### src/rtl/fifo_ctrl_pkg.sv
// -----------------------------------------------------------------------------
// fifo_ctrl_pkg
// Shared definitions for the UART byte-FIFO sequencing controller.
//   - state_e : controller FSM state encoding (IDLE / LOAD / READ)
//   - grant_e : arbiter grant identifiers (write side / read side)
//   - default sizing for the FIFO depth, counter width and done timeout
//   - other_side() : helper returning the opposite requester
// -----------------------------------------------------------------------------
package fifo_ctrl_pkg;

    localparam int DEPTH_DEF   = 8;
    localparam int CNT_W_DEF   = 4;
    localparam int TIMEOUT_DEF = 15;

    typedef enum logic [1:0] {
        ST_IDLE = 2'd0,
        ST_LOAD = 2'd1,
        ST_READ = 2'd2
    } state_e;

    typedef enum logic {
        GNT_WR = 1'b0,
        GNT_RD = 1'b1
    } grant_e;

    function automatic grant_e other_side(input grant_e g);
        return (g == GNT_WR) ? GNT_RD : GNT_WR;
    endfunction

endpackage

### src/rtl/fifo_ctrl_arb.sv
// -----------------------------------------------------------------------------
// fifo_ctrl_arb
// Two-way round-robin arbiter between the write and read requesters.
// Purely combinational; the caller owns and updates last_grant.
//
// Ports:
//   wr_ok      in   write side is eligible this cycle
//   rd_ok      in   read side is eligible this cycle
//   last_grant in   side granted most recently
//   gnt_vld    out  some side is granted
//   gnt        out  which side is granted (meaningful when gnt_vld)
// -----------------------------------------------------------------------------
module fifo_ctrl_arb
    import fifo_ctrl_pkg::*;
(
    input  logic   wr_ok,
    input  logic   rd_ok,
    input  grant_e last_grant,
    output logic   gnt_vld,
    output grant_e gnt
);

    always_comb begin
        gnt_vld = wr_ok | rd_ok;
        gnt     = GNT_WR;
        if (wr_ok && rd_ok) begin
            // Tie: the side that was not served last time wins.
            gnt = other_side(last_grant);
        end else if (rd_ok) begin
            gnt = GNT_RD;
        end else begin
            gnt = GNT_WR;
        end
    end

endmodule

### src/rtl/fifo_ctrl.sv
// -----------------------------------------------------------------------------
// fifo_ctrl
// Sequencing controller / arbiter in front of the 8-byte UART byte FIFO.
// A write requester pushes bytes and a read requester pulls bytes; this block
// grants one of them at a time, drives the FIFO load/read strobes, waits for
// the matching done handshake, tracks occupancy and aborts a transaction
// whose done never arrives within TIMEOUT cycles. All outputs are registered.
//
// Optional feature (macro FIFO_CTRL_STATUS_EN): adds sticky overflow /
// underflow status flags and a status_clr input.
//
// Ports:
//   clk_fifo_i       in   clock, rising edge
//   reset            in   synchronous active-high reset
//   wr_req/wr_data   in   write request and byte (held until wr_ack)
//   wr_ack           out  one-cycle pulse: byte accepted
//   rd_req           in   read request (held until rd_valid)
//   rd_data          out  last popped byte
//   rd_valid         out  one-cycle pulse: rd_data updated
//   fifo_load        out  FIFO load strobe
//   fifo_data_in     out  byte presented to FIFO
//   LD_fifo_done     in   FIFO load complete
//   fifo_read        out  FIFO read strobe
//   fifo_data_out    in   byte from FIFO
//   RD_fifo_done     in   FIFO read complete
//   count            out  occupancy 0..DEPTH
//   full / empty     out  count == DEPTH / count == 0
//   timeout_err      out  one-cycle pulse on aborted transaction
//   overflow_sticky  out  (FIFO_CTRL_STATUS_EN) write request seen while full
//   underflow_sticky out  (FIFO_CTRL_STATUS_EN) read request seen while empty
//   status_clr       in   (FIFO_CTRL_STATUS_EN) clears both sticky flags
// -----------------------------------------------------------------------------
module fifo_ctrl
    import fifo_ctrl_pkg::*;
#(
    parameter int DEPTH   = DEPTH_DEF,
    parameter int CNT_W   = CNT_W_DEF,
    parameter int TIMEOUT = TIMEOUT_DEF
) (
    input  logic             clk_fifo_i,
    input  logic             reset,
    input  logic             wr_req,
    input  logic [7:0]       wr_data,
    output logic             wr_ack,
    input  logic             rd_req,
    output logic [7:0]       rd_data,
    output logic             rd_valid,
    output logic             fifo_load,
    output logic [7:0]       fifo_data_in,
    input  logic             LD_fifo_done,
    output logic             fifo_read,
    input  logic [7:0]       fifo_data_out,
    input  logic             RD_fifo_done,
    output logic [CNT_W-1:0] count,
    output logic             full,
    output logic             empty,
    output logic             timeout_err
`ifdef FIFO_CTRL_STATUS_EN
    ,
    output logic             overflow_sticky,
    output logic             underflow_sticky,
    input  logic             status_clr
`endif
);

    localparam int TMR_W = $clog2(TIMEOUT + 1);
    localparam logic [TMR_W-1:0] TMR_LAST = TMR_W'(TIMEOUT - 1);
    localparam logic [CNT_W-1:0] CNT_MAX  = CNT_W'(DEPTH);

    // FSM state and arbitration history
    state_e            state;
    state_e            state_nxt;
    grant_e            last_grant;
    grant_e            last_grant_nxt;
    logic [TMR_W-1:0]  timer;
    logic [TMR_W-1:0]  timer_nxt;

    // Transaction outcome decoded from the current state
    logic              wr_done;
    logic              rd_done;
    logic              abort;

    // Arbitration
    logic              settle;
    logic              wr_ok;
    logic              rd_ok;
    logic              gnt_vld;
    grant_e            gnt;

    // Next values of the registered outputs
    logic              fifo_load_nxt;
    logic              fifo_read_nxt;
    logic [7:0]        fifo_data_in_nxt;
    logic              wr_ack_nxt;
    logic              rd_valid_nxt;
    logic [7:0]        rd_data_nxt;
    logic [CNT_W-1:0]  count_nxt;
    logic              full_nxt;
    logic              empty_nxt;
    logic              timeout_err_nxt;

    // The cycle right after a completion or abort is the requester's chance to
    // see ack/valid and drop (or renew) its request. Granting in that cycle
    // would re-serve a request that was already satisfied, so every IDLE stint
    // lasts at least this one settle cycle.
    assign settle = wr_ack | rd_valid | timeout_err;
    assign wr_ok  = wr_req & ~full  & ~settle;
    assign rd_ok  = rd_req & ~empty & ~settle;

    fifo_ctrl_arb u_arb (
        .wr_ok      (wr_ok),
        .rd_ok      (rd_ok),
        .last_grant (last_grant),
        .gnt_vld    (gnt_vld),
        .gnt        (gnt)
    );

    // -------------------------------------------------------------------------
    // Next-state logic
    // -------------------------------------------------------------------------
    always_comb begin
        state_nxt      = state;
        last_grant_nxt = last_grant;
        wr_done        = 1'b0;
        rd_done        = 1'b0;
        abort          = 1'b0;
        case (state)
            ST_IDLE: begin
                if (gnt_vld) begin
                    state_nxt      = (gnt == GNT_WR) ? ST_LOAD : ST_READ;
                    last_grant_nxt = gnt;
                end
            end
            ST_LOAD: begin
                // RD_fifo_done is deliberately not looked at here.
                if (LD_fifo_done) begin
                    state_nxt = ST_IDLE;
                    wr_done   = 1'b1;
                end else if (timer == TMR_LAST) begin
                    state_nxt = ST_IDLE;
                    abort     = 1'b1;
                end
            end
            ST_READ: begin
                if (RD_fifo_done) begin
                    state_nxt = ST_IDLE;
                    rd_done   = 1'b1;
                end else if (timer == TMR_LAST) begin
                    state_nxt = ST_IDLE;
                    abort     = 1'b1;
                end
            end
            default: begin
                state_nxt = ST_IDLE;
            end
        endcase
    end

    // -------------------------------------------------------------------------
    // Output logic (next values of the registered outputs)
    // -------------------------------------------------------------------------
    always_comb begin
        fifo_load_nxt    = (state_nxt == ST_LOAD);
        fifo_read_nxt    = (state_nxt == ST_READ);
        wr_ack_nxt       = wr_done;
        rd_valid_nxt     = rd_done;
        timeout_err_nxt  = abort;
        fifo_data_in_nxt = fifo_data_in;
        rd_data_nxt      = rd_data;
        count_nxt        = count;

        // Write byte is latched on the granting edge and held through LOAD.
        if (state == ST_IDLE && gnt_vld && gnt == GNT_WR) begin
            fifo_data_in_nxt = wr_data;
        end
        if (rd_done) begin
            rd_data_nxt = fifo_data_out;
        end

        // Eligibility already keeps count in range; the bounds here only
        // make the counter safe on its own.
        if (wr_done && count != CNT_MAX) begin
            count_nxt = count + CNT_W'(1);
        end else if (rd_done && count != '0) begin
            count_nxt = count - CNT_W'(1);
        end
        full_nxt  = (count_nxt == CNT_MAX);
        empty_nxt = (count_nxt == '0);

        // Timer restarts on entry to LOAD/READ and counts while staying there.
        if (state != ST_IDLE && state_nxt == state) begin
            timer_nxt = timer + TMR_W'(1);
        end else begin
            timer_nxt = '0;
        end
    end

    // -------------------------------------------------------------------------
    // State and output registers
    // -------------------------------------------------------------------------
    always_ff @(posedge clk_fifo_i) begin
        if (reset) begin
            state        <= ST_IDLE;
            last_grant   <= GNT_RD;
            timer        <= '0;
            fifo_load    <= 1'b0;
            fifo_read    <= 1'b0;
            fifo_data_in <= '0;
            wr_ack       <= 1'b0;
            rd_valid     <= 1'b0;
            rd_data      <= '0;
            count        <= '0;
            full         <= 1'b0;
            empty        <= 1'b1;
            timeout_err  <= 1'b0;
        end else begin
            state        <= state_nxt;
            last_grant   <= last_grant_nxt;
            timer        <= timer_nxt;
            fifo_load    <= fifo_load_nxt;
            fifo_read    <= fifo_read_nxt;
            fifo_data_in <= fifo_data_in_nxt;
            wr_ack       <= wr_ack_nxt;
            rd_valid     <= rd_valid_nxt;
            rd_data      <= rd_data_nxt;
            count        <= count_nxt;
            full         <= full_nxt;
            empty        <= empty_nxt;
            timeout_err  <= timeout_err_nxt;
        end
    end

`ifdef FIFO_CTRL_STATUS_EN
    // Requests are judged only in a non-settle IDLE cycle, so a requester that
    // is still holding its request while its own ack makes the FIFO full (or
    // its valid makes it empty) does not count as an overflow/underflow.
    logic ovf_set;
    logic unf_set;

    assign ovf_set = (state == ST_IDLE) & ~settle & wr_req & full;
    assign unf_set = (state == ST_IDLE) & ~settle & rd_req & empty;

    always_ff @(posedge clk_fifo_i) begin
        if (reset || status_clr) begin
            overflow_sticky  <= 1'b0;
            underflow_sticky <= 1'b0;
        end else begin
            if (ovf_set) begin
                overflow_sticky <= 1'b1;
            end
            if (unf_set) begin
                underflow_sticky <= 1'b1;
            end
        end
    end
`endif

endmodule

### config.mk
export PLATFORM = asap7
export DESIGN_NAME = fifo_ctrl
export DESIGN_NICKNAME = d
export VERILOG_FILES = /design/src/rtl/fifo_ctrl_pkg.sv /design/src/rtl/fifo_ctrl_arb.sv /design/src/rtl/fifo_ctrl.sv
export SDC_FILE = /design/constraint.sdc
export NUM_CORES = 1
export LEC_CHECK = 0
export ABC_CLOCK_PERIOD_IN_PS = 1190
export BUFFER_PORTS_ARGS = -buffer_cell BUFx2_ASAP7_75t_R
export CAP_MARGIN = 5
export CORE_ASPECT_RATIO = 0.6
export CORE_UTILIZATION = 53
export CORNER = WC
export CTS_CLUSTER_SIZE = 25
export DETAILED_ROUTE_END_ITERATION = 8
export PLACE_DENSITY = 0.77
export SLEW_MARGIN = 30
export SYNTH_ARGS = -nofsm -noshare
export SYNTH_HDL_FRONTEND = slang
export SYNTH_SLANG_ARGS = --single-unit
### constraint.sdc
# times in ps, capacitances in fF
create_clock -name clk_fifo_i -period 1190 [get_ports clk_fifo_i]
set_input_delay 0 -clock clk_fifo_i [delete_from_list [all_inputs] [get_ports clk_fifo_i]]
set_output_delay 0 -clock clk_fifo_i [all_outputs]
set_load 3 [all_outputs]
# Word level (Yosys, flattened, before mapping)
# Cells that the tools add are included.
[word_totals]
register_bits = 34
latch_bits = 0
mem_bits_rw = 0
mem_bits_ro = 0
inputBits = 22
output_inout_bits = 27
word_cells = 67
mem_count = 0
[classes]
n_addsub = 3
multipliers = 0
div_mod_pow = 0
n_lt_le_gt_ge = 0
eq_ne = 8
shift = 0
mux = 19
n_bitwise = 12
reduce_logical = 12
[ops]
columns = ["cell", "n"]
rows = [
  ["$mux W1", 10],
  ["$mux W2", 5],
  ["$add A4 B1 Y4 const B", 2],
  ["$eq A4 B4 Y1 const B", 2],
  ["$mux W4", 2],
  ["$logic_and A1 B1 Y1", 6],
  ["$pmux W2 S3", 1],
  ["$not A1 Y1", 5],
  ["$and A1 B1 Y1", 4],
  ["$eq A2 B1 Y1 const B", 2],
  ["$eq A2 B2 Y1 const B", 2],
  ["$logic_not A4 Y1", 1],
  ["$ne A4 B4 Y1 const B", 1],
  ["$reduce_bool A4 Y1", 1],
  ["$sub A4 B1 Y4 const B", 1],
  ["$or A1 B1 Y1", 3],
  ["$eq A2 B2 Y1", 1],
  ["$logic_not A2 Y1", 1],
  ["$pmux W1 S2", 1],
  ["$reduce_and A2 Y1", 1],
  ["$reduce_bool A2 Y1", 1],
  ["$reduce_or A2 Y1", 1],
]

# Longest topological paths before layout
# Gate-level depths: netlist of run 1.
[depth]
ltp_word = 13
depth_mapped = 8
ltp_nobuf = 5

# Cells and area by module
# Synthesis of run 1 repeated with hierarchy kept, for this count alone.
[hier_totals]
hier_cells = 192
hier_area_um2 = 23.795
[by_module_without_submodules]
columns = ["module", "instances", "cells_each", "area_per_inst_um2"]
rows = [
  ["fifo_ctrl", 1, 189, 23.532],
  ["fifo_ctrl_arb", 1, 3, 0.262],
]

# Worst setup path after synthesis of run 1
# OpenSTA, ideal clock, no wires.
[synth_path]
kind = "register to register"
start = "reg state[0]"
end = "reg fifo_data_in[6]"
setup_ps = 26.8
arrival_ps = 375.0
required_time_ps = 1163.2
setup_slack_ps = 788.2
stages_incl_launch_ff = 9
n_path_buf = 3
cell_sequence = "DFFHQNx1 AND5x2 INVx1 OR2x2 BUFx12f BUFx12f NAND2x1 OA211x2 BUFx6f"
[synth_between]
elab_chain_cells = 3
[synth_rtl]
columns = ["item", "line", "source"]
rows = [
  ["start: declaration", "fifo_ctrl.sv:71", "state_e state;"],
  ["start signal: assignment", "fifo_ctrl.sv:217", "state <= state_nxt;"],
  ["$logic_not A2 Y1", "fifo_ctrl.sv:173", "if (state == ST_IDLE && gnt_vld && gnt == GNT_WR) begin"],
  ["$logic_and A1 B1 Y1 (2 in a row)", "fifo_ctrl.sv:173", ""],
  ["end signal: assignment", "fifo_ctrl.sv:222", "fifo_data_in <= fifo_data_in_nxt;"],
  ["end: declaration", "fifo_ctrl.sv:49", "output logic [7:0] fifo_data_in,"],
]
# No other way between the ends.
# A chain may end at the register's enable or synchronous reset.

# Worst setup path in the final report of run 1
[layout_path]
start = "reg state[0]"
end = "reg count[1]"
[layout_between]
elab_chain_cells = 5
word_cells_on_any_way = 8
cone_classes = "eq/ne (2); mux (4); reduce/logical (2)"
[layout_rtl]
columns = ["item", "line", "source"]
rows = [
  ["$eq A2 B2 Y1", "fifo_ctrl.sv:127", "case (state)"],
  ["$mux W1", "fifo_ctrl.sv:127", ""],
  ["$logic_and A1 B1 Y1", "fifo_ctrl.sv:184", "end else if (rd_done && count != '0) begin"],
  ["$mux W4", "fifo_ctrl.sv:184", ""],
  ["$mux W4 (*)", "fifo_ctrl.sv:182", "if (wr_done && count != CNT_MAX) begin"],
  ["end signal: assignment", "fifo_ctrl.sv:226", "count <= count_nxt;"],
  ["end: declaration", "fifo_ctrl.sv:54", "output logic [CNT_W-1:0] count,"],
]
# Every way passes the cells marked *; elsewhere a longest branch is shown, timed or not.

==> results of run 1 <==
==> worst max-delay path, stage by stage (launching register included) <==
cell	delay [ps]
DFFHQNx1	131
INVx5	24
OR3x1	85
OR3x1	58
OA211x2	55
AOI211x1	23
BUFx2	32
==> cell usage in the layout (no fill, tap or decap), types with 2 or more instances in the layout <==
cell,Yosys,final
AND2x2,8,8
AND3x1,7,7
AND4x1,2,2
AO21x1,4,4
AO221x1,2,2
AOI211x1,2,2
BUFx2,13,82
BUFx24,0,2
DFFHQNx1,32,32
INVx1,30,30
INVx2,2,2
INVx5,1,2
NAND2x1,11,11
NOR2x1,5,5
OA211x2,20,20
OA21x2,5,5
OAI21x1,3,3
OR2x4,8,8
OR3x1,7,7
XNOR2x2,2,2
==> flip-flops by register name, indices dropped and copies added, names as in the netlist <==
signal,cells
fifo_data_in,8
timer,4
full,1
rd_valid,1
timeout_err,1
count,4
fifo_read,1
rd_data,8
wr_ack,1
state,1
last_grant,1
empty,1
==> cells by family (layout without fill, tap and decap cells) <==
kind of cell    Yosys count  after routing  share of synthesized area
compound gates           37             37                      0.180
simple gates             54             54                      0.223
flops                    32             32                      0.390
buf+inv                  58            120                      0.187
xor+xnor                  3              3                     0.0201
==> cell type report <==
class                           instances  area [µm²]  area share
Clock buffer                            7        1.24      0.0424
Clock inverter                          1       0.102     0.00349
Inverter                               33        1.53      0.0524
Multi-Input combinational cell         94        10.1       0.347
Sequential cell                        32        9.33       0.319
Tap cell                               36        1.05      0.0359
Timing Repair Buffer                   79        5.85       0.200
==> metrics by stage <==
stage / util / std cells / hold slack (ps) / setup slack, ps
2_1_floorplan: - / 184 / 30.7 / 788
3_3_place_gp: 0.608 / 243 / 39.5 / 810
3_5_place_dp: 0.608 / 243 / 39.3 / 801
4_1_cts: 0.682 / 275 / 1.16 / 767
5_1_grt: 0.696 / 282 / 0.711 / 752
6_report: 0.696 / 282 / 5.00 / 762
==> Yosys cell counts <==
library cell / n / area (µm²)
AND2x2: 8 / 0.700
AND3x1: 7 / 0.612
AND4x1: 2 / 0.204
AND4x2: 1 / 0.117
AND5x2: 1 / 0.292
AO21x1: 4 / 0.350
AO221x1: 2 / 0.292
AOI211x1: 2 / 0.350
AOI21x1: 1 / 0.117
BUFx12f: 2 / 0.525
BUFx2: 13 / 0.948
BUFx6f: 9 / 1.31
BUFx8: 1 / 0.175
DFFHQNx1: 32 / 9.33
INVx1: 30 / 1.31
INVx2: 2 / 0.117
INVx5: 1 / 0.102
NAND2x1: 11 / 0.962
NOR2x1: 5 / 0.437
NOR3x1: 1 / 0.160
OA211x2: 20 / 2.33
OA21x2: 5 / 0.510
OAI21x1: 3 / 0.350
OR2x2: 1 / 0.0875
OR2x4: 8 / 0.933
OR3x1: 7 / 0.612
OR4x2: 1 / 0.117
OR5x1: 1 / 0.117
XNOR2x2: 2 / 0.321
XOR2x2: 1 / 0.160
==> where the power goes <==
group | total (µW) | switching, µW | internal, µW | leakage, µW
clock | 26.7 | 9.71 | 17.0 | 0.0263
sequential | 27.3 | 0.931 | 26.3 | 0.0848
combinational | 9.27 | 4.13 | 4.84 | 0.295
total | 63.3 | 14.8 | 48.1 | 0.406
==> per-layer routing <==
layer / share of wire / global-route usage / wire [µm]
M3: 0.45 / 0.144 / 205
M4: 0.13 / 0.0416 / 60
M6: 0 / 0 / 0
M5: 0.038 / 0.0346 / 17
M2: 0.37 / 0.162 / 168
M7: 0 / 0 / 0
==> what timing repair did <==
action,CTS,global route
resized for setup,0,0
hold buffers,24,5
endpoints found under the hold margin,19,5
==> worst min path at each step <==
stage	startpoint	end	slack, ps	cells after the start
after global placement	reset	count[1]	39	2
after global routing	fifo_data_out[3]	rd_data[3]	0.7	3
after CTS	fifo_data_out[0]	rd_data[0]	1	3
final	fifo_data_out[5]	rd_data[5]	5	3
after detailed placement	reset	count[1]	39	2
after floorplan	reset	count[1]	31	2
==> run summary, run 1 <==
Seq/Total Area, Yosys: 0.390
CP startpoint kind: flip-flop
Power, Total: 63.3 µW
Antenna viol nets, final: 0
Pwr Density: 2160 mW/mm²
CTS Root Cell: BUFx2
Synth warnings: 1
Die Span X: 10.7 µm
GP Congestion: 0.531
Via Count: 1724
Dpl hpwl: 334 µm
Final hold violations: 0
Clock buffer count from CTS: 5
Actual slew at the worst max-slew pin: 137 ps
Register bit count reported by yosys: 32
Fill cell count: 213
Rows: 18
Clock buffer depth: 2
Clock latency on the worst-skew pair: 80 ps
DP Area: 25.5 µm²
Max-slew headroom: 0.571
Post-synthesis cell count: 184
Max rail drop VDD: 0.806 mV
Syn_area_per_cell: 0.130 µm²
WS Path Type: reg -> reg
Initial DRT Pass Iterations: 2
P&R area growth vs syn: 22.0%
Unrepaired setup endpoints after global routing: no
Die height: 7.21 µm
Setup crit end: count[1]
Type of the worst min-delay path: in -> reg
# setup viols final: 0
Post-Synthesis Net Count: 206
Worst reg2reg path depth: 6
Synth unique cells: 30
Post-Syn Area: 24.0 µm²
Post-CTS Setup Inserts: 0
Final WL: 452 µm
Total GRT Usage: 0.0775
Largest net degree at the start of global routing: 24
Vias per Instance: 6.11
Outcome: completed
Leak: 0.406 µW
1st-iter DRT viols: 38
Final-stage net count: 267
Fin. max-slew vios: 0
Num ports: 49
Port Buf Inserts: 48
Core area: 42.0 µm²
Worst-path fanout max: 12
CP Data Arrival Time: 489 ps
CTS clk-pin slew, worst paths: 54 ps
TritonCTS clock tree: built
Ant diodes: 0
DRC: 0
CP Data Required Time: 1251 ps
R2r startpoint: state[0]
Tmin final: 428 ps
Design Area, Final: 29.2 µm²
Worst Skew: 8.66 ps
Share of layout cells above drive strength 1: 0.561
WL per Instance: 1.60 µm
Sum Neg Setup Slack: 0 ps
Vias in the first global route: 1711
First-pass GRT wire length: 751 µm
H-tree levels: 2
Starting Density: 0.570
Die ar.: 77.0 µm²
Grt total ovfl: 0
CP startpoint: state[0]
FF-to-FF setup slack: 762 ps
Clk sinks: 32
Max_cap viols: 0
RR Endpoint: count[1]
CP Capture Type: flip-flop
Maximum clock frequency: 2340 MHz
Final worst-path cycle share: 0.359
(Power assumes the default switching activity.)
==> run 2: changes to the inputs <==
--- a/config.mk
+++ b/config.mk
@@ -5,7 +5,7 @@
 export SDC_FILE = /design/constraint.sdc
 export NUM_CORES = 1
 export LEC_CHECK = 0
-export ABC_CLOCK_PERIOD_IN_PS = 1190
+export ABC_CLOCK_PERIOD_IN_PS = 420
 export BUFFER_PORTS_ARGS = -buffer_cell BUFx2_ASAP7_75t_R
 export CAP_MARGIN = 5
 export CORE_ASPECT_RATIO = 0.6
==> constraint.sdc (replaced) <==
# times in ps, capacitances in fF
create_clock -name clk_fifo_i -period 420 [get_ports clk_fifo_i]
set_input_delay 0 -clock clk_fifo_i [delete_from_list [all_inputs] [get_ports clk_fifo_i]]
set_output_delay 0 -clock clk_fifo_i [all_outputs]
set_load 3 [all_outputs]
==> run summary, run 2 (synthesis results as in run 1) <==
Outcome: completed
Dpl hpwl: 321 µm
Power, Total: 146 µW
Grt total ovfl: 0
CP bufs+invs: 2
Type of the worst min-delay path: in -> reg
Via Count: 1681
Antenna viol nets, final: 0
# setup viols final: 0
Largest net degree at the start of global routing: 24
CP Capture Type: flip-flop
CTS clk-pin slew, worst paths: 48 ps
Total GRT Usage: 0.0741
Worst Skew: 7.68 ps
Starting Density: 0.570
Crit-path leading delay family: simple AND/OR/NAND/NOR gates
Max rail drop VDD: 1.65 mV
Fin. max-slew vios: 0
Hold path depth: 3
Worst-path fanout max: 17
Final hold violations: 0
Port Buf Inserts: 48
Maximum clock frequency: 2520 MHz
Min-Delay Endpoint: rd_data[7]
Max_cap viols: 0
Num ports: 49
Clock buffer count from CTS: 5
Final worst-path cycle share: 0.943
Die ar.: 77.0 µm²
Tmin final: 396 ps
Clk sinks: 32
WS Path Type: reg -> reg
Max-slew headroom: 0.641
GP Congestion: 0.517
FF-to-FF setup slack: 24 ps
Clock latency on the worst-skew pair: 75 ps
Critical path's slowest cell: DFFHQNx1
Actual slew at the worst max-slew pin: 115 ps
Final-stage net count: 264
Unrepaired setup endpoints after global routing: no
CP cell instances: AND5x2 -> INVx1 -> OR2x2 -> OA21x2 -> NOR2x1 -> BUFx2
CP Data Arrival Time: 458 ps
Clock buffer depth: 2
1st-iter DRT viols: 27
Post_cts resized: 0
R2r startpoint: state[0]
Initial DRT Pass Iterations: 3
Die height: 7.21 µm
Pwr Density: 5140 mW/mm²
Leak: 0.389 µW
Worst Min Path Start: fifo_data_out[7]
DRC: 0
Share of layout cells above drive strength 1: 0.556
Regs by FF count: fifo_data_in x8, rd_data x8
Sum Neg Setup Slack: 0 ps
Die Span X: 10.7 µm
Vias in the first global route: 1703
Commonest non-fill, non-tap cell in the layout: BUFx2
Vias per Instance: 6.03
P&R area growth vs syn: 18.4%
Crit path largest cell delay: 129 ps
Worst reg2reg path depth: 6
Ant diodes: 0
H-tree levels: 2
Core area: 42.0 µm²
CTS Root Cell: BUFx2
Final WL: 434 µm
RR Endpoint: state[0]
First-pass GRT wire length: 719 µm
WL per Instance: 1.56 µm
CP startpoint kind: flip-flop
Rows: 18
Most frequent cells in the layout: BUFx2 (80), DFFHQNx1 (32), INVx1 (30), OA211x2 (20), NAND2x1 (11)
CP Data Required Time: 482 ps
TritonCTS clock tree: built
Critical path depth in cells: 6
run 2: cell types whose count changed in the layout (fill, tap and decap cells not counted):
cell    change
BUFx2       -2
BUFx10      +1
BUFx24      -2
INVx3       +1
BUFx4f      +1
INVx5       -1
BUFx6f      -1
run 2: per-stage QoR:
stage	worst slack (ps)	hold WS [ps]	util	cells	instance area (µm²)
final	23.9	8.37	0.675	279	28.4
after global routing	12.6	3.51	0.675	279	28.4
after CTS	27.8	3.24	0.669	276	28.1
after detailed placement	41.7	38.5	0.612	245	25.7
after global placement	49.2	39.0	0.612	245	25.7
after floorplan	18.2	30.7	-	184	24.0
run 2: worst register-to-register path, delay by kind of cell (launching register included):
| kind | cells | stage delay, ps |
|---|---|---|
| AO/OA/AOI/OAI | 1 | 47 |
| AND/OR/NAND/NOR | 3 | 165 |
| buffers and inverters | 2 | 42 |
| flip-flops | 1 | 129 |
run 2: cell type report:
| class | instances | area (µm²) |
|---|---|---|
| Timing Repair Buffer | 76 | 5.60 |
| Multi-Input combinational cell | 94 | 10.1 |
| Tap cell | 36 | 1.05 |
| Clock inverter | 1 | 0.0729 |
| Inverter | 33 | 1.53 |
| Sequential cell | 32 | 9.33 |
| Fill cell | 230 | 13.6 |
| Clock buffer | 7 | 0.642 |
run 2: timing repair:
action / 4_1_cts / 5_1_grt
hold buffers: 23 / 1
setup buffers: 0 / 0
hold endpoints to repair: 19 / 1
run 2: how the worst max path moves through the flow:
stage | end | slack (ps) | from
after floorplan | fifo_data_in[6] | 18 | state[0]
after CTS | state[0] | 28 | state[0]
after global routing | state[0] | 13 | state[0]
after global placement | fifo_data_in[6] | 49 | state[0]
after detailed placement | fifo_data_in[2] | 42 | state[0]
final | state[0] | 24 | state[0]
run 2: where the power goes:
group	switching, µW	total (µW)	internal [µW]
logic	11.4	24.9	13.2
clock network	23.7	43.6	19.9
registers	2.68	77.3	74.5
total	37.8	146	108
run 2: layer usage:
| layer | wire length [µm] | vias to the layer above | track usage | share of wire |
|---|---|---|---|---|
| M1 | - | 701 | - | - |
| M2 | 178 | 851 | 0.165 | 0.41 |
| M3 | 189 | 102 | 0.136 | 0.44 |
| M4 | 48 | 27 | 0.0347 | 0.11 |
| M5 | 17 | 0 | 0.0294 | 0.039 |
| M6 | 0 | 0 | 0 | 0 |
| M7 | 0 | - | 0 | 0 |
